**config.mk**
```make
export PLATFORM = asap7
export DESIGN_NAME = sdram_cmd_dispatcher_flat
export DESIGN_NICKNAME = d
export VERILOG_FILES = /design/src/rtl/sdram_cmd_dispatcher_if.sv /design/src/rtl/sdram_cmd_dispatcher.sv /design/src/flat_wrapper.sv
export SDC_FILE = /design/constraint.sdc
export NUM_CORES = 1
export LEC_CHECK = 0
export BUFFER_PORTS_ARGS = -buffer_cell BUFx4_ASAP7_75t_R
export CAP_MARGIN = 10
export CORE_UTILIZATION = 54
export CORNER = BC
export DETAILED_ROUTE_END_ITERATION = 10
export PLACE_DENSITY = 0.74
export SLEW_MARGIN = 20
export SYNTH_ARGS = -nofsm -noshare
export SYNTH_HDL_FRONTEND = slang
export SYNTH_SLANG_ARGS = --single-unit
export TNS_END_PERCENT = 20
```
**constraint.sdc**
```tcl
# times in ps, capacitances in fF
create_clock -name clk0 -period 200 [get_ports clk0]
set_clock_uncertainty 20 [all_clocks]
set_input_delay 0 -clock clk0 [delete_from_list [all_inputs] [get_ports clk0]]
set_output_delay 0 -clock clk0 [all_outputs]
set_load 1 [all_outputs]
```
**src/rtl/sdram_cmd_dispatcher_if.sv**
```systemverilog
// Command-port bundle between the processor/controller side and the SDRAM
// command dispatcher.
interface sdram_cmd_dispatcher_if #(
    parameter int PADD_SIZE = 24
);
    logic                 cmd_valid;
    logic [2:0]           cmd;
    logic [PADD_SIZE-1:0] paddr;
    logic                 cmd_ready;
    logic                 cmdack;
    logic                 nop;
    logic                 reada;
    logic                 writea;
    logic                 refresh;
    logic                 precharge;
    logic                 load_mod;
    logic                 load_time;
    logic                 load_rfcnt;
    logic [PADD_SIZE-1:0] caddr;
    logic                 busy;
    logic                 overflow;
    logic                 ack_timeout;

    modport master (
        output cmd_valid, cmd, paddr, cmdack,
        input  cmd_ready, nop, reada, writea, refresh, precharge,
               load_mod, load_time, load_rfcnt, caddr, busy, overflow, ack_timeout
    );

    modport slave (
        input  cmd_valid, cmd, paddr, cmdack,
        output cmd_ready, nop, reada, writea, refresh, precharge,
               load_mod, load_time, load_rfcnt, caddr, busy, overflow, ack_timeout
    );
endinterface

```
**src/rtl/sdram_cmd_dispatcher.sv**
```systemverilog
// SDRAM command front end: buffers {cmd, paddr} in a FIFO, issues each as a
// held one-hot strobe until cmdack, with a one-cycle gap and optional timeout.
module sdram_cmd_dispatcher #(
    parameter int PADD_SIZE   = 24,
    parameter int FIFO_DEPTH  = 4,
    parameter int ACK_TIMEOUT = 0
) (
    input  logic                    clk0,
    input  logic                    reset,
    sdram_cmd_dispatcher_if.slave   bus
);

    localparam int AW = $clog2(FIFO_DEPTH);
    localparam int CW = (ACK_TIMEOUT > 0) ? $clog2(ACK_TIMEOUT + 1) : 1;
    localparam bit TO_EN = (ACK_TIMEOUT > 0);
    localparam logic [CW-1:0] T_MAX = CW'(ACK_TIMEOUT);
    localparam logic [AW:0]   DEPTH = (AW+1)'(FIFO_DEPTH);

    typedef enum logic [1:0] {IDLE, ISSUE, GAP} state_t;

    typedef struct packed {
        logic [2:0]           cmd;
        logic [PADD_SIZE-1:0] addr;
    } entry_t;

    state_t               state, state_d;
    logic [7:0]           strobe_q, strobe_d;
    logic [PADD_SIZE-1:0] caddr_q, caddr_d;
    logic [CW-1:0]        wait_cnt, cnt_d;
    logic                 overflow_q, timeout_q, timeout_hit;

    entry_t               mem [FIFO_DEPTH];
    entry_t               head;
    logic [AW-1:0]        rd_ptr, wr_ptr;
    logic [AW:0]          count;
    logic                 empty, full, push, pop, ready;

    assign empty = (count == '0);
    assign full  = (count == DEPTH);
    assign head  = mem[rd_ptr];
    // A pop in the same cycle frees a slot, so a push at full is still taken.
    assign ready = !full || pop;
    assign push  = bus.cmd_valid && ready;

    always_comb begin
        // NOTE: every output gets a default first so no path leaves it unassigned, which would infer a latch.
        state_d     = state;
        strobe_d    = strobe_q;
        caddr_d     = caddr_q;
        cnt_d       = wait_cnt;
        pop         = 1'b0;
        timeout_hit = 1'b0;
        unique case (state)
            IDLE, GAP: begin
                strobe_d = '0;
                state_d  = IDLE;
                if (!empty) begin
                    pop      = 1'b1;
                    strobe_d = 8'b1 << head.cmd;
                    caddr_d  = head.addr;
                    cnt_d    = '0;
                    state_d  = ISSUE;
                end
            end
            ISSUE: begin
                // A NOP never waits for cmdack; it is a single-cycle pulse.
                if (strobe_q[0] || bus.cmdack) begin
                    strobe_d = '0;
                    state_d  = GAP;
                end else if (TO_EN && wait_cnt == T_MAX) begin
                    strobe_d    = '0;
                    timeout_hit = 1'b1;
                    state_d     = GAP;
                end else if (wait_cnt != T_MAX) begin
                    cnt_d = wait_cnt + 1'b1;
                end
            end
            default: state_d = IDLE;
        endcase
    end

    always_ff @(posedge clk0) begin
        // NOTE: sequential state uses non-blocking assignments so every register samples pre-edge values.
        if (reset) begin
            state      <= IDLE;
            strobe_q   <= '0;
            caddr_q    <= '0;
            wait_cnt   <= '0;
            rd_ptr     <= '0;
            wr_ptr     <= '0;
            count      <= '0;
            overflow_q <= 1'b0;
            timeout_q  <= 1'b0;
        end else begin
            state    <= state_d;
            strobe_q <= strobe_d;
            caddr_q  <= caddr_d;
            wait_cnt <= cnt_d;
            if (push) wr_ptr <= wr_ptr + 1'b1;
            if (pop)  rd_ptr <= rd_ptr + 1'b1;
            if (push && !pop)      count <= count + 1'b1;
            else if (pop && !push) count <= count - 1'b1;
            if (bus.cmd_valid && !ready) overflow_q <= 1'b1;
            if (timeout_hit)             timeout_q  <= 1'b1;
        end
    end

    // NOTE: FIFO storage is not reset; the pointers and count alone define what is valid.
    always_ff @(posedge clk0) begin
        if (push) mem[wr_ptr] <= {bus.cmd, bus.paddr};
    end

    assign bus.cmd_ready   = ready;
    assign bus.nop         = strobe_q[0];
    assign bus.reada       = strobe_q[1];
    assign bus.writea      = strobe_q[2];
    assign bus.refresh     = strobe_q[3];
    assign bus.precharge   = strobe_q[4];
    assign bus.load_mod    = strobe_q[5];
    assign bus.load_time   = strobe_q[6];
    assign bus.load_rfcnt  = strobe_q[7];
    assign bus.caddr       = caddr_q;
    assign bus.busy        = (state != IDLE) || !empty;
    assign bus.overflow    = overflow_q;
    assign bus.ack_timeout = timeout_q;

endmodule

```
**src/flat_wrapper.sv**
```systemverilog
// flat-port wrapper written by rule: the top's interface ports become plain ports
module sdram_cmd_dispatcher_flat 
#(
    parameter int PADD_SIZE   = 24,
    parameter int FIFO_DEPTH  = 4,
    parameter int ACK_TIMEOUT = 0
)
  (clk0, reset, bus_cmd_valid, bus_cmd, bus_paddr, bus_cmdack, bus_cmd_ready, bus_nop, bus_reada, bus_writea, bus_refresh, bus_precharge, bus_load_mod, bus_load_time, bus_load_rfcnt, bus_caddr, bus_busy, bus_overflow, bus_ack_timeout);
  sdram_cmd_dispatcher_if #(.PADD_SIZE(PADD_SIZE)) bus_i ();
  input  logic clk0;
  input  logic reset;
  input wire logic [$bits(bus_i.cmd_valid)-1:0] bus_cmd_valid;
  input wire logic [$bits(bus_i.cmd)-1:0] bus_cmd;
  input wire logic [$bits(bus_i.paddr)-1:0] bus_paddr;
  input wire logic [$bits(bus_i.cmdack)-1:0] bus_cmdack;
  output wire logic [$bits(bus_i.cmd_ready)-1:0] bus_cmd_ready;
  output wire logic [$bits(bus_i.nop)-1:0] bus_nop;
  output wire logic [$bits(bus_i.reada)-1:0] bus_reada;
  output wire logic [$bits(bus_i.writea)-1:0] bus_writea;
  output wire logic [$bits(bus_i.refresh)-1:0] bus_refresh;
  output wire logic [$bits(bus_i.precharge)-1:0] bus_precharge;
  output wire logic [$bits(bus_i.load_mod)-1:0] bus_load_mod;
  output wire logic [$bits(bus_i.load_time)-1:0] bus_load_time;
  output wire logic [$bits(bus_i.load_rfcnt)-1:0] bus_load_rfcnt;
  output wire logic [$bits(bus_i.caddr)-1:0] bus_caddr;
  output wire logic [$bits(bus_i.busy)-1:0] bus_busy;
  output wire logic [$bits(bus_i.overflow)-1:0] bus_overflow;
  output wire logic [$bits(bus_i.ack_timeout)-1:0] bus_ack_timeout;
  assign bus_i.cmd_valid = bus_cmd_valid;
  assign bus_i.cmd = bus_cmd;
  assign bus_i.paddr = bus_paddr;
  assign bus_i.cmdack = bus_cmdack;
  assign bus_cmd_ready = bus_i.cmd_ready;
  assign bus_nop = bus_i.nop;
  assign bus_reada = bus_i.reada;
  assign bus_writea = bus_i.writea;
  assign bus_refresh = bus_i.refresh;
  assign bus_precharge = bus_i.precharge;
  assign bus_load_mod = bus_i.load_mod;
  assign bus_load_time = bus_i.load_time;
  assign bus_load_rfcnt = bus_i.load_rfcnt;
  assign bus_caddr = bus_i.caddr;
  assign bus_busy = bus_i.busy;
  assign bus_overflow = bus_i.overflow;
  assign bus_ack_timeout = bus_i.ack_timeout;
  sdram_cmd_dispatcher #(.PADD_SIZE(PADD_SIZE), .FIFO_DEPTH(FIFO_DEPTH), .ACK_TIMEOUT(ACK_TIMEOUT)) u_core (.clk0(clk0), .reset(reset), .bus(bus_i));
endmodule
```
**asap7_excerpts/config.mk**
```make
# Excerpt of asap7/config.mk
# The design's config.mk overrides what is set with ?=.
export DONT_USE_CELLS          = *x1p*_ASAP7* *xp*_ASAP7*
export DONT_USE_CELLS          += SDF* ICG*
export PLACE_DENSITY ?= 0.60
export MIN_ROUTING_LAYER       ?= M2
export MIN_CLK_ROUTING_LAYER   ?= M4
export MAX_ROUTING_LAYER       ?= M7
```
**asap7_excerpts/tech.lef**
```lef
# Excerpt of asap7/lef/asap7_tech_1x_201209.lef
LAYER M2
  TYPE ROUTING ;
  DIRECTION HORIZONTAL ;
  WIDTH 0.018 ;
  PITCH 0.045 0.036 ;
END M2
LAYER M3
  TYPE ROUTING ;
  DIRECTION VERTICAL ;
  PITCH 0.036 ;
  WIDTH 0.018 ;
END M3
LAYER M4
  TYPE ROUTING ;
  DIRECTION HORIZONTAL ;
  PITCH 0.048 ;
  WIDTH 0.024 ;
END M4
LAYER M5
  TYPE ROUTING ;
  DIRECTION VERTICAL ;
  PITCH 0.048 ;
  WIDTH 0.024 ;
END M5
LAYER M6
  TYPE ROUTING ;
  DIRECTION HORIZONTAL ;
  PITCH 0.064 ;
  WIDTH 0.032 ;
END M6
LAYER M7
  TYPE ROUTING ;
  DIRECTION VERTICAL ;
  PITCH 0.064 ;
  WIDTH 0.032 ;
  TYPE ROUTING ;
  DIRECTION VERTICAL ;
END M7
# Excerpt of asap7/lef/asap7sc7p5t_28_R_1x_220121a.lef
SITE asap7sc7p5t
  CLASS CORE ;
  SIZE 0.054 BY 0.270 ;
END asap7sc7p5t
```
**asap7_excerpts/setRC.tcl**
```tcl
# Excerpt of asap7/setRC.tcl
# kohm/um and fF/um, for estimates until the routed wires are extracted.
set_layer_rc -layer M2 -resistance 4.62311E-02 -capacitance 1.84542E-01
set_layer_rc -layer M3 -resistance 3.63251E-02 -capacitance 1.53955E-01
set_layer_rc -layer M4 -resistance 2.03083E-02 -capacitance 1.89434E-01
set_layer_rc -layer M5 -resistance 1.93005E-02 -capacitance 1.71593E-01
set_layer_rc -layer M6 -resistance 1.18619E-02 -capacitance 1.76146E-01
set_layer_rc -layer M7 -resistance 1.25311E-02 -capacitance 1.47030E-01
set_wire_rc -signal -resistance 3.23151E-02 -capacitance 1.73323E-01
set_wire_rc -clock -resistance 5.13971E-02 -capacitance 1.44549E-01
```
**asap7_excerpts/cells.lib**
```liberty
/* An excerpt, not the whole library; the values are those that the flow read. It holds, for a
   selection of cell families, the type with the most total area after synthesis (run 1). Some cells
   of the worst setup path after synthesis (run 1) are included. Some of that path's arcs have their
   delay table, with only the index points near the path's slews and loads. Where several tables fit
   an arc's edges, the slowest sets its delay; tables that set no delay on this path are left out.
   Units and nominal conditions, the same in each file, are given once. Other cells, attributes and
   tables are omitted. */
/* asap7/lib/NLDM/asap7sc7p5t_AO_RVT_FF_nldm_211120.lib.gz */
library (asap7sc7p5t_AO_RVT_FF_nldm_211120) {
  delay_model : table_lookup;
  capacitive_load_unit (1,ff);
  leakage_power_unit : "1pW";
  time_unit : "1ps";
  voltage_unit : "1V";
  nom_temperature : 0;
  nom_voltage : 0.77;
  operating_conditions (PVT_0P77V_0C) {
    process : 1;
    temperature : 0;
    voltage : 0.77;
  }
  lu_table_template (delay_template_7x7_x1) {
    variable_1 : input_net_transition;
    variable_2 : total_output_net_capacitance;
  }
  cell (AO21x1_ASAP7_75t_R) {
    area : 0.08748;
    leakage_power () {
      value : 82.0151;
    }
    pin (Y) {
      direction : output;
      function : "(A1 * A2) + (B)";
      max_capacitance : 46.08;
    }
    pin (A1) {
      direction : input;
      capacitance : 0.620008;
      rise_capacitance : 0.620008;
      fall_capacitance : 0.611597;
    }
    pin (A2) {
      direction : input;
      capacitance : 0.634173;
      rise_capacitance : 0.634173;
      fall_capacitance : 0.634001;
    }
    pin (B) {
      direction : input;
      capacitance : 0.634463;
      rise_capacitance : 0.626818;
      fall_capacitance : 0.634463;
    }
  }
  cell (AO221x1_ASAP7_75t_R) {
    area : 0.1458;
    pin (Y) {
      direction : output;
      function : "(A1 * A2) + (B1 * B2) + (C)";
      max_capacitance : 46.08;
      timing () {
        related_pin : "B1";
        timing_sense : positive_unate;
        timing_type : combinational;
        when : "(A1 * !A2 * B2 * !C)";
        cell_rise (delay_template_7x7_x1) {
          index_1 ("20, 40, 80");
          index_2 ("0.72, 1.44, 2.88");
          values ( \
            "21.0983, 23.6875, 28.1323", \
            "25.1362, 27.7753, 32.3348", \
            "30.5283, 33.296, 37.9078" \
          );
        }
      }
    }
    pin (A1) {
      direction : input;
      capacitance : 0.524398;
      rise_capacitance : 0.51688;
      fall_capacitance : 0.524398;
    }
    pin (A2) {
      direction : input;
      capacitance : 0.490212;
      rise_capacitance : 0.487368;
      fall_capacitance : 0.490212;
    }
    pin (B1) {
      direction : input;
      capacitance : 0.570435;
      rise_capacitance : 0.570421;
      fall_capacitance : 0.570435;
    }
    pin (B2) {
      direction : input;
      capacitance : 0.537586;
      rise_capacitance : 0.537586;
      fall_capacitance : 0.532511;
    }
    pin (C) {
      direction : input;
      capacitance : 0.534412;
      rise_capacitance : 0.526688;
      fall_capacitance : 0.534412;
    }
  }
}
/* asap7/lib/NLDM/asap7sc7p5t_INVBUF_RVT_FF_nldm_220122.lib.gz */
library (asap7sc7p5t_INVBUF_RVT_FF_nldm_211120) {
  lu_table_template (delay_template_7x7_x1) {
    variable_1 : input_net_transition;
    variable_2 : total_output_net_capacitance;
  }
  cell (BUFx3_ASAP7_75t_R) {
    area : 0.08748;
    pin (Y) {
      direction : output;
      function : "A";
      max_capacitance : 92.16;
      timing () {
        related_pin : "A";
        timing_sense : positive_unate;
        timing_type : combinational;
        cell_rise (delay_template_7x7_x1) {
          index_1 ("5, 10");
          index_2 ("2.88, 5.76, 11.52");
          values ( \
            "13.2707, 16.1685, 21.4832", \
            "14.7776, 17.6644, 22.9715" \
          );
        }
      }
    }
    pin (A) {
      direction : input;
      capacitance : 0.693513;
      rise_capacitance : 0.693366;
      fall_capacitance : 0.693513;
    }
  }
}
/* asap7/lib/NLDM/asap7sc7p5t_OA_RVT_FF_nldm_211120.lib.gz */
library (asap7sc7p5t_OA_RVT_FF_nldm_211120) {
  lu_table_template (delay_template_7x7_x1) {
    variable_1 : input_net_transition;
    variable_2 : total_output_net_capacitance;
  }
  cell (OA211x2_ASAP7_75t_R) {
    area : 0.11664;
    leakage_power () {
      value : 109.87;
    }
    pin (Y) {
      direction : output;
      function : "(A1 * B * C) + (A2 * B * C)";
      max_capacitance : 92.16;
    }
    pin (A1) {
      direction : input;
      capacitance : 0.541166;
      rise_capacitance : 0.536639;
      fall_capacitance : 0.541166;
    }
    pin (A2) {
      direction : input;
      capacitance : 0.570419;
      rise_capacitance : 0.570067;
      fall_capacitance : 0.570419;
    }
    pin (B) {
      direction : input;
      capacitance : 0.437017;
      rise_capacitance : 0.437017;
      fall_capacitance : 0.430291;
    }
    pin (C) {
      direction : input;
      capacitance : 0.447261;
      rise_capacitance : 0.447261;
      fall_capacitance : 0.439142;
    }
  }
  cell (OA221x2_ASAP7_75t_R) {
    area : 0.23328;
    pin (Y) {
      direction : output;
      function : "(A1 * B1 * C) + (A1 * B2 * C) + (A2 * B1 * C) + (A2 * B2 * C)";
      max_capacitance : 92.16;
      timing () {
        related_pin : "B1";
        timing_sense : positive_unate;
        timing_type : combinational;
        when : "(A1 * !A2 * !B2 * C)";
        cell_rise (delay_template_7x7_x1) {
          index_1 ("20, 40");
          index_2 ("1.44, 2.88, 5.76");
          values ( \
            "18.8869, 21.4899, 25.933", \
            "21.6543, 24.3103, 28.816" \
          );
        }
      }
    }
    pin (A1) {
      direction : input;
      capacitance : 0.961795;
      rise_capacitance : 0.961795;
      fall_capacitance : 0.953844;
    }
    pin (A2) {
      direction : input;
      capacitance : 1.02501;
      rise_capacitance : 1.02501;
      fall_capacitance : 1.00875;
    }
    pin (B1) {
      direction : input;
      capacitance : 0.942725;
      rise_capacitance : 0.942725;
      fall_capacitance : 0.935752;
    }
    pin (B2) {
      direction : input;
      capacitance : 1.00898;
      rise_capacitance : 1.00898;
      fall_capacitance : 0.994162;
    }
    pin (C) {
      direction : input;
      capacitance : 0.985599;
      rise_capacitance : 0.983979;
      fall_capacitance : 0.985599;
    }
  }
}
/* asap7/lib/NLDM/asap7sc7p5t_SIMPLE_RVT_FF_nldm_211120.lib.gz */
library (asap7sc7p5t_SIMPLE_RVT_FF_nldm_250407) {
  lu_table_template (delay_template_7x7) {
    variable_1 : input_net_transition;
    variable_2 : total_output_net_capacitance;
  }
  cell (AND3x1_ASAP7_75t_R) {
    area : 0.08748;
    cell_leakage_power : 64.4823;
    leakage_power () {
      value : 64.4823;
    }
    pin (Y) {
      direction : output;
      function : "(A * B * C)";
      max_capacitance : 46.08;
    }
    pin (A) {
      direction : input;
      capacitance : 0.653322;
      rise_capacitance : 0.652422;
      fall_capacitance : 0.653322;
    }
    pin (B) {
      direction : input;
      capacitance : 0.612447;
      rise_capacitance : 0.612447;
      fall_capacitance : 0.601276;
    }
    pin (C) {
      direction : input;
      capacitance : 0.645417;
      rise_capacitance : 0.645417;
      fall_capacitance : 0.633478;
    }
  }
  cell (NAND2x1_ASAP7_75t_R) {
    area : 0.08748;
    pin (Y) {
      direction : output;
      function : "(!A) + (!B)";
      max_capacitance : 46.08;
      timing () {
        related_pin : "B";
        timing_sense : negative_unate;
        timing_type : combinational;
        cell_rise (delay_template_7x7) {
          index_1 ("20, 40, 80");
          index_2 ("1.44, 2.88");
          values ( \
            "12.84, 17.2648", \
            "16.99, 22.7989", \
            "23.0692, 30.6842" \
          );
        }
      }
    }
    pin (A) {
      direction : input;
      capacitance : 1.07898;
      rise_capacitance : 1.07898;
      fall_capacitance : 1.04531;
    }
    pin (B) {
      direction : input;
      capacitance : 1.08055;
      rise_capacitance : 1.07894;
      fall_capacitance : 1.08055;
    }
  }
}
/* asap7/lib/NLDM/asap7sc7p5t_SEQ_RVT_FF_nldm_220123.lib */
library (asap7sc7p5t_SEQ_RVT_FF_nldm_220123) {
  lu_table_template (delay_template_7x7) {
    variable_1 : input_net_transition;
    variable_2 : total_output_net_capacitance;
  }
  cell (DFFHQNx1_ASAP7_75t_R) {
    area : 0.2916;
    leakage_power () {
      value : 150.698;
    }
    pin (QN) {
      direction : output;
      function : "IQN";
      max_capacitance : 46.08;
      timing () {
        related_pin : "CLK";
        timing_sense : non_unate;
        timing_type : rising_edge;
        cell_fall (delay_template_7x7) {
          index_1 ("5, 10");
          index_2 ("2.88, 5.76");
          values ( \
            "41.5655, 50.4255", \
            "43.095, 51.954" \
          );
        }
      }
    }
    pin (CLK) {
      direction : input;
      capacitance : 0.52201;
      rise_capacitance : 0.517449;
      fall_capacitance : 0.52201;
    }
    pin (D) {
      direction : input;
      capacitance : 0.62135;
      rise_capacitance : 0.62135;
      fall_capacitance : 0.619256;
    }
    ff (IQN,IQNN) {
      clocked_on : "CLK";
      next_state : "!D";
    }
  }
}
```
=== Word-level counts from Yosys, hierarchy flattened ===
Memory sizes are Yosys's and may differ from the RTL's. A register that Yosys moved wholly into a read port is not among the register bits.
Cells that the tools add are included.
W data, S select, Z words.

* Register bits after elaboration: 42
* Bits in writable memories: 108
* Input port bits: 31
* Output and inout bits: 36
* Logic and storage cells: 52
* Memories: 1

* $add $sub $neg: 4
* Equal/unequal tests: 4
* Shift-type cells: 1
* Mux-type cells: 14
* Bitwise gates (word level): 1
* Reductions and logical operators: 20

{| class="wikitable"
|+ Memory list
! name !! words !! bits a word !! read ports !! clocked after Yosys merged registers in !! wr ports !! line !! RTL
|-
| u_core.mem || 4 || 27 || 1 || 1 || 1 || sdram_cmd_dispatcher.sv:32 || <nowiki>entry_t mem [FIFO_DEPTH];</nowiki>
|}

{| class="wikitable"
|+ Operators with widths
! operator !! number
|-
| $mux W8 || 2
|-
| $pmux W8 S2 || 1
|-
| $shl A1 B3 Y8 const A || 1
|-
| $mux W2 || 3
|-
| $mux W3 || 2
|-
| $reduce_bool A2 Y1 || 3
|-
| $logic_not A1 Y1 || 5
|-
| $mux W1 || 5
|-
| $add A2 B1 Y2 const B || 2
|-
| $logic_and A1 B1 Y1 || 4
|-
| $pmux W2 S2 || 1
|-
| $reduce_and A2 Y1 || 2
|-
| $add A3 B1 Y3 const B || 1
|-
| $eq A3 B3 Y1 const B || 1
|-
| $logic_not A3 Y1 || 1
|-
| $logic_or A1 B1 Y1 || 3
|-
| $sub A3 B1 Y3 const B || 1
|-
| $eq A2 B1 Y1 const B || 1
|-
| $eq A2 B2 Y1 const B || 1
|-
| $logic_not A2 Y1 || 1
|-
| $ne A2 B1 Y1 const B || 1
|-
| $reduce_or A2 Y1 || 1
|-
| $not A1 Y1 || 1
|}

=== Depth between registers and ports, before layout ===
Gate-level depths: netlist (run 1).

* Depth after elaboration: 9
* Mapped depth: 8

=== Worst setup path before layout (run 1) ===
OpenSTA, ideal clock, no wires.

* Kind: register to register
* Start point: reg u_core.count[1]
* End point: reg u_core.count[2]
* Setup time: 15.2 ps
* Arrival: 195.2 ps
* Slack: -30.4 ps
* Cell stages (with the launch flop): 8
* Period minus slack after synthesis: 230.4 ps
* Cell sequence: DFFHQNx1 -> NAND3x2 -> AO221x1 -> BUFx3 -> FAx1 -> NAND2x1 -> OA221x2 -> AO21x1

* Longest elaborated chain between the ends: 8
* Elaborated cells between the ends (all ways): 16

{| class="wikitable"
|+ RTL lines
! what !! line !! RTL
|-
| start, declared || sdram_cmd_dispatcher.sv:35 || <nowiki>logic [AW:0] count;</nowiki>
|-
| start signal, assigned || sdram_cmd_dispatcher.sv:101 || <nowiki>if (push && !pop) count <= count + 1'b1;</nowiki>
|-
| start signal, assigned || sdram_cmd_dispatcher.sv:102 || <nowiki>else if (pop && !push) count <= count - 1'b1;</nowiki>
|-
| $logic_not A3 Y1 || sdram_cmd_dispatcher.sv:38 || <nowiki>assign empty = (count == '0);</nowiki>
|-
| $mux W1 || sdram_cmd_dispatcher.sv:57 || <nowiki>if (!empty) begin</nowiki>
|-
| $mux W1 || sdram_cmd_dispatcher.sv:53 || <nowiki>unique case (state)</nowiki>
|-
| $logic_or A1 B1 Y1 || sdram_cmd_dispatcher.sv:42 || <nowiki>assign ready = !full || pop;</nowiki>
|-
| $logic_and A1 B1 Y1 || sdram_cmd_dispatcher.sv:43 || <nowiki>assign push = bus.cmd_valid && ready;</nowiki>
|-
| $logic_not A1 Y1 || sdram_cmd_dispatcher.sv:102 ||
|-
| $logic_and A1 B1 Y1 || sdram_cmd_dispatcher.sv:102 ||
|-
| $reduce_bool A2 Y1 (no source line) || - ||
|}

Several ways; a longest one is shown, not always the timed one. The select of a mux whose other input is x is not followed.
A chain may end at the register's enable or synchronous reset.

=== Worst setup path after layout (run 1) ===
* Start point: reg u_core.count[0]
* End point: mem u_core.mem[2][18] in the netlist's numbering

* Longest elaborated chain between the ends: 7
* Elaborated cells between the ends (all ways): 9

{| class="wikitable"
|+ RTL lines
! what !! line !! RTL
|-
| $logic_not A3 Y1 || sdram_cmd_dispatcher.sv:38 ||
|-
| $mux W1 || sdram_cmd_dispatcher.sv:57 ||
|-
| $mux W1 || sdram_cmd_dispatcher.sv:53 ||
|-
| $logic_or A1 B1 Y1 (*) || sdram_cmd_dispatcher.sv:42 ||
|-
| $logic_and A1 B1 Y1 (*) || sdram_cmd_dispatcher.sv:43 ||
|-
| $mux W1 (*) || sdram_cmd_dispatcher.sv:110 || <nowiki>if (push) mem[wr_ptr] <= {bus.cmd, bus.paddr};</nowiki>
|-
| $mux W1 (implied by the code) (*) || sdram_cmd_dispatcher.sv:110 ||
|-
| end, declared || sdram_cmd_dispatcher.sv:32 ||
|}

Every way passes the cells marked *; elsewhere a longest branch is shown, timed or not.

=== The excerpt's cells in the synthesized netlist (run 1) ===
{| class="wikitable"
|+ Instances and area
! library cell !! number !! area of all instances (um^2)
|-
| DFFHQNx1 || 152 || 44.323
|-
| AO21x1 || 92 || 8.048
|-
| AND3x1 || 88 || 7.698
|-
| OA211x2 || 54 || 6.299
|-
| NAND2x1 || 56 || 4.899
|-
| BUFx3 || 14 || 1.225
|-
| OA221x2 || 1 || 0.233
|-
| AO221x1 || 1 || 0.146
|-
| types not in the excerpt (26) || 344 || 29.714
|-
| all cells || 802 || 102.585
|}

=== Slew, load and delay along the worst setup path after synthesis (run 1) ===
OpenSTA, ideal clock, no wires.

* Kind: register to register
* Clock arrival at the launching flip-flop: 0.0 ps

{| class="wikitable"
|+ Arc by arc
! library cell !! arc !! transitions !! input transition (ps) !! fanout !! output load (fF) !! cell delay (ps) !! output arrival (ps)
|-
| DFFHQNx1 || CLK->QN || rise->fall || 0.0 || 5 || 5.49 || 48.1 || 48.1
|-
| NAND3x2 || C->Y || fall->rise || 37.0 || 9 || 7.12 || 29.9 || 78.0
|-
| AO221x1 || B1->Y || rise->rise || 36.5 || 1 || 0.69 || 24.3 || 102.3
|-
| BUFx3 || A->Y || rise->rise || 9.8 || 7 || 7.68 || 19.4 || 121.7
|-
| FAx1 || CI->CON || rise->fall || 18.4 || 3 || 3.23 || 25.5 || 147.2
|-
| NAND2x1 || B->Y || fall->rise || 41.2 || 2 || 2.05 || 19.6 || 166.8
|-
| OA221x2 || B1->Y || rise->rise || 22.9 || 1 || 0.63 || 17.8 || 184.6
|-
| AO21x1 || B->Y || rise->rise || 6.8 || 1 || 0.62 || 10.6 || 195.2
|}

* Arrival: 195.2 ps
* Required time: 164.8 ps
* Slack: -30.4 ps

==> impl_metrics.json, run 1 <==
{
  "period_needed_ps": 211.2,
  "hp-class": "in2reg",
  "cts.clk_slew.worst_paths_ps": 11,
  "drv_cap": 0,
  "m3_length_mm": 1.127,
  "via_count": 8114,
  "layout-drive-gt1-share_pct": 42.52,
  "dp_hpwl_mm": 1.326,
  "cts_tree": "built",
  "grtUsageTotal_pct": 10.83,
  "critPathKind": "reg2reg",
  "cellLeakagePower_nw": 81.29,
  "hold_start": "bus_paddr[12]",
  "startpoint": "u_core.count[0]$_SDFFE_PP0P_",
  "diodes": 0,
  "finalNonFillerCells": 1163,
  "status": "finished with violations",
  "final_hold_viol_count": 0,
  "yosysWarnings": 1,
  "dpl_cell_area_um2": 109.8,
  "dp_cells": 944,
  "start_util_pct": 55.40,
  "preCtsSetupSlack_ps": -19.69,
  "ant_nets": 0,
  "fin_tns_setup_ps": -283.7,
  "ys_ff_latch": 152,
  "pwr-share-comb_pct": 44.0,
  "synth_cell_types": 34,
  "m2_length_um": 819,
  "area_growth_pct": 25.94,
  "fp.dieH_um": 15.78,
  "die_w_um": 15.78,
  "startpoint_type": "register",
  "p_int_mw": 3.893,
  "slew_viol_final": 0,
  "grt_pass1_vias": 7444,
  "pwr-share-seq_pct": 37.1,
  "clock-sinks": 152,
  "globalRoutem2Util_pct": 23.93,
  "cts_buffers": 17,
  "fin_ws_ps": -11.23,
  "finalCritPeriodShare_pct": 105.6,
  "grt_util_m3_pct": 23.01,
  "syn-cell-area_um2": 102.6,
  "m4_usage_pct": 2.767,
  "p_sw_mw": 1.878,
  "io_buffers": 65,
  "via_per_inst": 6.977,
  "failed_checks": "setup timing",
  "vdd_drop_max_mv": 11.88,
  "worst_slew_pin_slew_ps": 87.74,
  "grt_first_pass_wirelength_mm": 3.487,
  "gp_congestion": 0.5574,
  "grt_max_degree": 37,
  "layout.cells.most_common": "BUFx2",
  "swShare_pct": 32.55,
  "cts_buffer_depth": 2,
  "finalNetCount": 1083,
  "max_freq_mhz": 4734,
  "syn-instance-count": 802,
  "top_usage_layer": "M2",
  "critical_path_required_ps": 234,
  "yosysSeqAreaShare_pct": 43.21,
  "r2r_start": "u_core.count[0]$_SDFFE_PP0P_",
  "pwr-share-clk_pct": 19.0,
  "slew_headroom_pct": 72.58,
  "firstDrtPassIters": 4,
  "critPathMaxFanout": 20,
  "crit_path_end_kind": "register",
  "gr-total-overflow": 0,
  "clock_latency_ps": 62,
  "pin_count": 67,
  "p_per_area_nw_per_um2": 44670,
  "m4WireLength_um": 225,
  "rsz0062_at_grt": "true",
  "worstPathArrival_ps": 245,
  "core_area_um2": 185.2,
  "htreeDepth": 4,
  "setup_viol": 64,
  "drt_iter0_drc": 244,
  "syn_nets": 834,
  "wl_mm": 2.227,
  "drc": 0,
  "final_cell_mix": "BUFx2, DFFHQNx1, INVx1, AO21x1, AND3x1",
  "avgSynthCellArea_um2": 0.1279,
  "fin_area_um2": 129.2,
  "routedWlPerCell_um": 1.915,
  "die_area_um2": 249.1,
  "cts_root_buf": "BUFx4",
  "rows": 50
}
==> power groups by stage <==
| stage | clock (mW) | sequential (mW) | combinational, mW |
|---|---|---|---|
| 6_report | 1.09 | 2.14 | 2.54 |
| 5_1_grt | 1.13 | 2.16 | 2.64 |
| 4_1_cts | 1.10 | 2.14 | 2.48 |
| 3_5_place_dp | 0 | 2.18 | 2.36 |
| 3_3_place_gp | 0 | 2.17 | 2.32 |
| 2_1_floorplan | 0 | 2.14 | 2.02 |
==> kinds of logic (layout without fill, tap and decap cells) <==
group,Yosys count,in the layout,synth area share [%]
compound gates,268,269,27.42
xor+xnor,1,1,0.1563
fa+ha+maj,1,1,0.1990
buf+inv,189,449,12.09
flops,152,152,43.21
other cells,1,1,0.04264
simple gates,190,190,16.88
==> per-layer routing <==
layer  vias up  share of wire [%]
M2        4353                 37
M5           0                2.5
M7           -                  0
M3         508                 51
M4          66                 10
M1        3187                  -
M6           0                  0
==> worst paths after layout <==
path	to	slack [ps]	cells past startpoint
setup / recovery	u_core.mem[2][18]$_DFFE_PP_	-11	5
hold / removal	u_core.mem[0][12]$_DFFE_PP_	3	7
setup reg to reg	u_core.mem[2][18]$_DFFE_PP_	-11	5
hold reg to reg	u_core.strobe_q[1]$_SDFFE_PP0P_	24	2
==> layout make-up <==
class	count	area [um^2]
tie cells	1	0.04374
well taps	100	2.916
fillers	876	55.97
multi-input cells	461	46.09
clock buffers	26	4.724
inverters	125	5.482
clock inverters	5	0.3645
flip-flops and latches	152	44.40
repair buffers	293	25.18
==> sequential cells by signal, summed over array words and instances (netlist names), named ones only <==
register,count
u_core.rd_ptr,2
u_core.wr_ptr,2
u_core.bus.overflow,1
u_core.bus.caddr,24
u_core.mem,108
u_core.strobe_q,8
u_core.state,2
u_core.count,3
==> Yosys cell counts, drive strengths merged <==
cell	number	area, um^2
NAND3	1	0.2916
NAND2	59	5.336
INV	125	5.468
XOR2	1	0.1604
OA221	1	0.2333
OA21	6	0.6124
DFFHQN	152	44.32
NOR3	2	0.3208
FA	1	0.2041
AO31	1	0.2333
AND3	88	7.698
AO21	137	12.64
OR3	27	2.362
OA211	54	6.299
OR2	2	0.1750
NOR2	4	0.3499
TIELO	1	0.04374
AOI21	60	6.998
BUF	64	6.940
AND2	5	0.5832
AO221	1	0.1458
AO32	7	0.8165
OR4	2	0.2041
OAI22	1	0.1458
==> critical path: stages (launching register included) <==
cell and delay (ps):
DFFHQNx2 54, NAND2x1 23, OA211x2 36, BUFx6f 23, AND3x1 21, AO21x2 12
==> through the flow <==
| step | hold WS, ps | power [mW] | utilization [%] |
|---|---|---|---|
| after floorplan | -16.42 | 4.162 | - |
| after global routing | 0.9434 | 5.934 | 69.77 |
| after global placement | -3.360 | 4.497 | 59.32 |
| final | 2.639 | 5.771 | 69.77 |
| after CTS | 0.07438 | 5.714 | 69.32 |
| after detailed placement | -3.302 | 4.540 | 59.32 |
==> what timing repair did <==
item                                    CTS  global route
hold endpoints to repair                152             0
setup buffers                             2             5
pin swaps                                32             7
resized for setup                         8             4
endpoints found under the setup margin  101           112
hold buffers                            178             0
gates cloned                              0             3
Note: power is estimated with default switching activity, not from simulation.
==> run 2, diff against run 1 <==
RECOVER_POWER = 50   (was not set)
==> impl_metrics.json, run 2 (synthesis results as in run 1) <==
{
  "finalCritPeriodShare_pct": 105.6,
  "rsz0062_at_grt": "true",
  "failed_checks": "setup timing",
  "grt_first_pass_wirelength_mm": 3.487,
  "finalNetCount": 1083,
  "crit_path_end_kind": "register",
  "dp_hpwl_mm": 1.326,
  "startpoint": "u_core.count[1]$_SDFFE_PP0P_",
  "hp-class": "in2reg",
  "layout.cells.most_common": "BUFx2",
  "largest_reg_flops": 108,
  "preCtsSetupSlack_ps": -19.69,
  "crit_end": "u_core.count[2]$_SDFFE_PP0P_",
  "r2r_setup_slack_ps": -11,
  "clock_latency_ps": 62,
  "clock-sinks": 152,
  "swShare_pct": 32.54,
  "total_power_mw": 5.771,
  "rows": 50,
  "pwr-share-seq_pct": 37.1,
  "firstDrtPassIters": 4,
  "gp_congestion": 0.5574,
  "pwr-share-clk_pct": 19.0,
  "die_area_um2": 249.1,
  "slew_headroom_pct": 70.44,
  "fin_area_um2": 129.2,
  "grtUsageTotal_pct": 10.83,
  "ant_nets": 0,
  "startpoint_type": "register",
  "critical_path_required_ps": 237,
  "io_buffers": 65,
  "p_sw_mw": 1.878,
  "fill_cells": 877,
  "reg2reg_depth": 7,
  "critPathMaxFanout": 3,
  "via_per_inst": 6.969,
  "via_count": 8105,
  "grt_pass1_vias": 7444,
  "p_int_mw": 3.893,
  "gr-total-overflow": 0,
  "start_util_pct": 55.40,
  "drt_iter0_drc": 242,
  "cts_buffer_depth": 2,
  "grt_max_degree": 37,
  "fp.dieH_um": 15.78,
  "fin_ws_ps": -11.25,
  "critPathKind": "reg2reg",
  "cts.clk_slew.worst_paths_ps": 11,
  "final_hold_viol_count": 0,
  "status": "finished with violations",
  "timing.hold.ws_ps": 2.629,
  "setup_viol": 64,
  "routedWlPerCell_um": 1.915,
  "area_growth_pct": 25.92,
  "worst_slew_pin_slew_ps": 94.60,
  "layout-drive-gt1-share_pct": 42.52,
  "hold_start": "bus_paddr[12]",
  "cts_tree": "built",
  "drc": 0,
  "cts_root_buf": "BUFx4",
  "period_needed_ps": 211.3,
  "vdd_drop_max_mv": 11.88,
  "drv_cap": 0,
  "wl_mm": 2.227,
  "cellLeakagePower_nw": 81.27,
  "max_freq_mhz": 4734,
  "r2r_start": "u_core.count[1]$_SDFFE_PP0P_",
  "htreeDepth": 4,
  "dpl_cell_area_um2": 109.8,
  "final_cell_mix": "BUFx2, DFFHQNx1, INVx1, AO21x1, AND3x1",
  "worstPathArrival_ps": 248,
  "p_per_area_nw_per_um2": 44680,
  "r2r-end": "u_core.count[2]$_SDFFE_PP0P_",
  "regMostFlops": "u_core.mem",
  "pwr-share-comb_pct": 44.0,
  "core_area_um2": 185.2,
  "cts_buffers": 17,
  "die_w_um": 15.78,
  "slew_viol_final": 0,
  "diodes": 0,
  "fin_tns_setup_ps": -285.0,
  "pin_count": 67
}
run 2: how the worst min path moves through the flow:
stage                                    to  slack [ps]  cells past startpoint
2_1_floorplan   u_core.mem[0][24]$_DFFE_PP_         -16                      1
3_3_place_gp   u_core.state[0]$_SDFFE_PP0P_          -3                      2
3_5_place_dp   u_core.state[0]$_SDFFE_PP0P_          -3                      2
4_1_cts         u_core.mem[0][12]$_DFFE_PP_        0.07                      7
5_1_grt          u_core.mem[1][1]$_DFFE_PP_         0.9                      7
6_report        u_core.mem[0][12]$_DFFE_PP_           3                      7
run 2: cell type report:
| type | instances | area (um^2) | share of cell area (%) |
|---|---|---|---|
| clock inverter | 5 | 0.3645 | 0.2822 |
| clock buffer | 26 | 4.724 | 3.657 |
| timing repair buffer | 293 | 25.17 | 19.48 |
| multi-input combinational | 461 | 46.09 | 35.68 |
| inverter | 125 | 5.482 | 4.244 |
| sequential | 152 | 44.40 | 34.37 |
| tie | 1 | 0.04374 | 0.03386 |
| tap | 100 | 2.916 | 2.257 |
run 2: what timing repair did:
item                       4_1_cts  5_1_grt
setup buffers                    2        5
gates resized for setup          8        4
hold buffers                   178        0
gates cloned                     0        3
pin swaps                       32        7
hold endpoints to repair       152        0
setup endpoints to repair      101      112
run 2: routing by layer:
layer,vias up,wire length [um],track usage (%)
M4,66,228,2.767
M2,4351,816,23.93
M7,-,0,0
M6,0,0,0
M5,0,55,2.826
M1,3187,-,-
M3,501,1127,23.01
run 2: per-stage QoR:
step,cells,utilization [%]
floorplan,802,-
global placement,944,59.32
detailed placement,944,59.32
CTS,1155,69.32
global route,1163,69.76
finish,1163,69.76
run 2: critical path, stage by stage (launching register included):
cell	delay, ps
DFFHQNx2	44
BUFx6f	16
AND2x4	14
AO221x1	27
FAx1	21
BUFx3	21
OA221x2	26
AO21x1	16
run 2: power groups by stage:
stage                     Clock [mW]  Sequential (mW)  Combinational [mW]
after floorplan                    0             2.14                2.02
after global placement             0             2.17                2.32
after detailed placement           0             2.18                2.36
after CTS                       1.10             2.14                2.48
after global routing            1.13             2.16                2.64
final                           1.09             2.14                2.54
==> run 3, diff against run 2 <==
CORE_UTILIZATION = 38   (was 54)
CTS_BUF_LIST = BUFx16f_ASAP7_75t_R   (was not set)
PLACE_DENSITY = 0.55   (was 0.74)
SETUP_SLACK_MARGIN = 15.0   (was not set)
==> impl_metrics.json, run 3 (synthesis results as in run 1) <==
{
  "worstPathArrival_ps": 230,
  "ant_nets": 0,
  "area_growth_pct": 29.59,
  "fill_cells": 1329,
  "crit_chain": "OR2x2 -> OA211x2 -> BUFx3 -> BUFx12f -> AND3x1 -> AO21x2",
  "critPathKind": "reg2reg",
  "grt_pass1_vias": 7280,
  "slew_viol_final": 0,
  "clock-sinks": 152,
  "regMostFlops": "u_core.mem",
  "reg2reg_depth": 6,
  "crit_end": "u_core.mem[2][11]$_DFFE_PP_",
  "startpoint_type": "register",
  "grtUsageTotal_pct": 8.332,
  "start_util_pct": 38.70,
  "gp_congestion": 0.5329,
  "largest_reg_flops": 108,
  "core_area_um2": 265.1,
  "die_area_um2": 339.7,
  "pwr-share-clk_pct": 22.8,
  "cellLeakagePower_nw": 86.03,
  "slew_headroom_pct": 80.56,
  "grt_max_degree": 55,
  "status": "finished with violations",
  "clock_latency_ps": 48,
  "via_per_inst": 6.766,
  "cts.clk_slew.worst_paths_ps": 9,
  "failed_checks": "setup timing",
  "pwr-share-comb_pct": 43.9,
  "cp_slowest_cell": "DFFHQNx2",
  "r2r_start": "u_core.count[2]$_SDFFE_PP0P_",
  "cts_buffer_depth": 2,
  "startpoint": "u_core.count[2]$_SDFFE_PP0P_",
  "period_needed_ps": 208.5,
  "p_int_mw": 4.422,
  "max_freq_mhz": 4797,
  "htreeDepth": 4,
  "final_cell_mix": "DFFHQNx1, BUFx2, INVx1, AO21x1, AND3x1",
  "wl_mm": 2.368,
  "die_w_um": 18.43,
  "cts_buffers": 17,
  "gr-total-overflow": 0,
  "worst_slew_pin_slew_ps": 62.20,
  "firstDrtPassIters": 3,
  "p_sw_mw": 2.032,
  "multi_input_area_um2": 46.01,
  "critical_path_cell_count": 6,
  "critical-path-top-delay-family": "flip-flops",
  "crit_buf_inv": 2,
  "layout-drive-gt1-share_pct": 41.13,
  "fin_util_pct": 50.15,
  "swShare_pct": 31.49,
  "layout.cells.most_common": "DFFHQNx1",
  "fp.dieH_um": 18.43,
  "crit_path_end_kind": "register",
  "vdd_drop_max_mv": 16.62,
  "drv_cap": 0,
  "drc": 0,
  "rsz0062_at_grt": "true",
  "final_hold_viol_count": 0,
  "io_buffers": 65,
  "pwr-share-seq_pct": 33.3,
  "cts_root_buf": "BUFx16f",
  "rows": 60,
  "r2r_setup_slack_ps": -8,
  "finalCritPeriodShare_pct": 104.2,
  "hp-class": "in2reg",
  "cts_tree": "built",
  "regArea_um2": 44.40,
  "finalNetCount": 1063,
  "diodes": 0,
  "drt_iter0_drc": 159,
  "preCtsSetupSlack_ps": -18.71,
  "r2r-end": "u_core.mem[2][11]$_DFFE_PP_",
  "routedWlPerCell_um": 2.036,
  "via_count": 7869,
  "pin_count": 67,
  "p_per_area_nw_per_um2": 48550,
  "critPathMaxFanout": 21,
  "fin_ws_ps": -8.466,
  "slowest_delay_ps": 52,
  "setup_viol": 71,
  "dp_hpwl_mm": 1.428,
  "grt_first_pass_wirelength_mm": 3.664,
  "critical_path_required_ps": 221
}
## run 3: worst reg2reg max path, delay by kind of cell (launching register included)
kind                   cells  stage delay [ps]
flip-flops                 1               52
AO/OA/AOI/OAI              2               50
AND/OR/NAND/NOR            2               44
buffers and inverters      2               38
## run 3: power groups by stage
stage | sequential [mW] | combinational (mW) | clock [mW]
floorplan | 2.14 | 2.02 | 0
global placement | 2.18 | 2.38 | 0
detailed placement | 2.18 | 2.40 | 0
CTS | 2.15 | 2.80 | 1.48
global route | 2.17 | 2.97 | 1.52
finish | 2.15 | 2.84 | 1.47
## run 3: how the worst min path moves through the flow
stage                              from                       endpoint  depth (start not counted)  slack [ps]
final                     bus_cmd_valid  u_core.wr_ptr[0]$_SDFFE_PP0P_                          6           2
after global routing      bus_cmd_valid  u_core.wr_ptr[0]$_SDFFE_PP0P_                          6           1
after CTS                 bus_cmd_valid  u_core.wr_ptr[0]$_SDFFE_PP0P_                          6         0.1
after detailed placement          reset   u_core.state[0]$_SDFFE_PP0P_                          2          -3
after global placement            reset   u_core.state[0]$_SDFFE_PP0P_                          2          -3
after floorplan              bus_cmd[0]    u_core.mem[0][24]$_DFFE_PP_                          1         -16
## run 3: area by class of cell
type                    instances  share of cell area, %
multi-input cells             460                  34.61
flip-flops and latches        152                  33.40
repair buffers                274                  19.77
clock buffers                  20                  4.826
inverters                     125                  4.124
well taps                     120                  2.632
clock inverters                11                 0.6032
tie cells                       1                0.03290
## run 3: stage by stage
step | setup TNS, ps | std cells | instance area [um^2] | power (mW) | hold slack [ps]
final | -246.1 | 1163 | 132.9 | 6.454 | 1.886
after global routing | -591.2 | 1163 | 132.9 | 6.657 | 1.328
after CTS | -19.12 | 1151 | 131.0 | 6.425 | 0.1143
after detailed placement | -377.6 | 963 | 110.7 | 4.580 | -2.891
after global placement | -153.2 | 963 | 110.7 | 4.552 | -3.077
after floorplan | -39.30 | 802 | 102.7 | 4.161 | -16.42
## run 3: what timing repair did
| action | 4_1_cts | 5_1_grt |
|---|---|---|
| pin swaps | 71 | 47 |
| setup buffers | 14 | 7 |
| cloned | 3 | 5 |
| gates resized for setup | 28 | 19 |
| setup endpoints to repair | 150 | 151 |
| hold buffers | 140 | 0 |
| endpoints found under the hold margin | 152 | 0 |
## run 3: metal layers
layer	track usage, %	vias to the layer above	share of wire [%]	routed length (um)
M7	0	-	0	0
M6	0	0	0	0
M5	1.696	0	1.8	42
M4	1.996	52	7.4	176
M3	17.07	378	49	1169
M2	19.77	4295	41	979
M1	-	3144	-	-
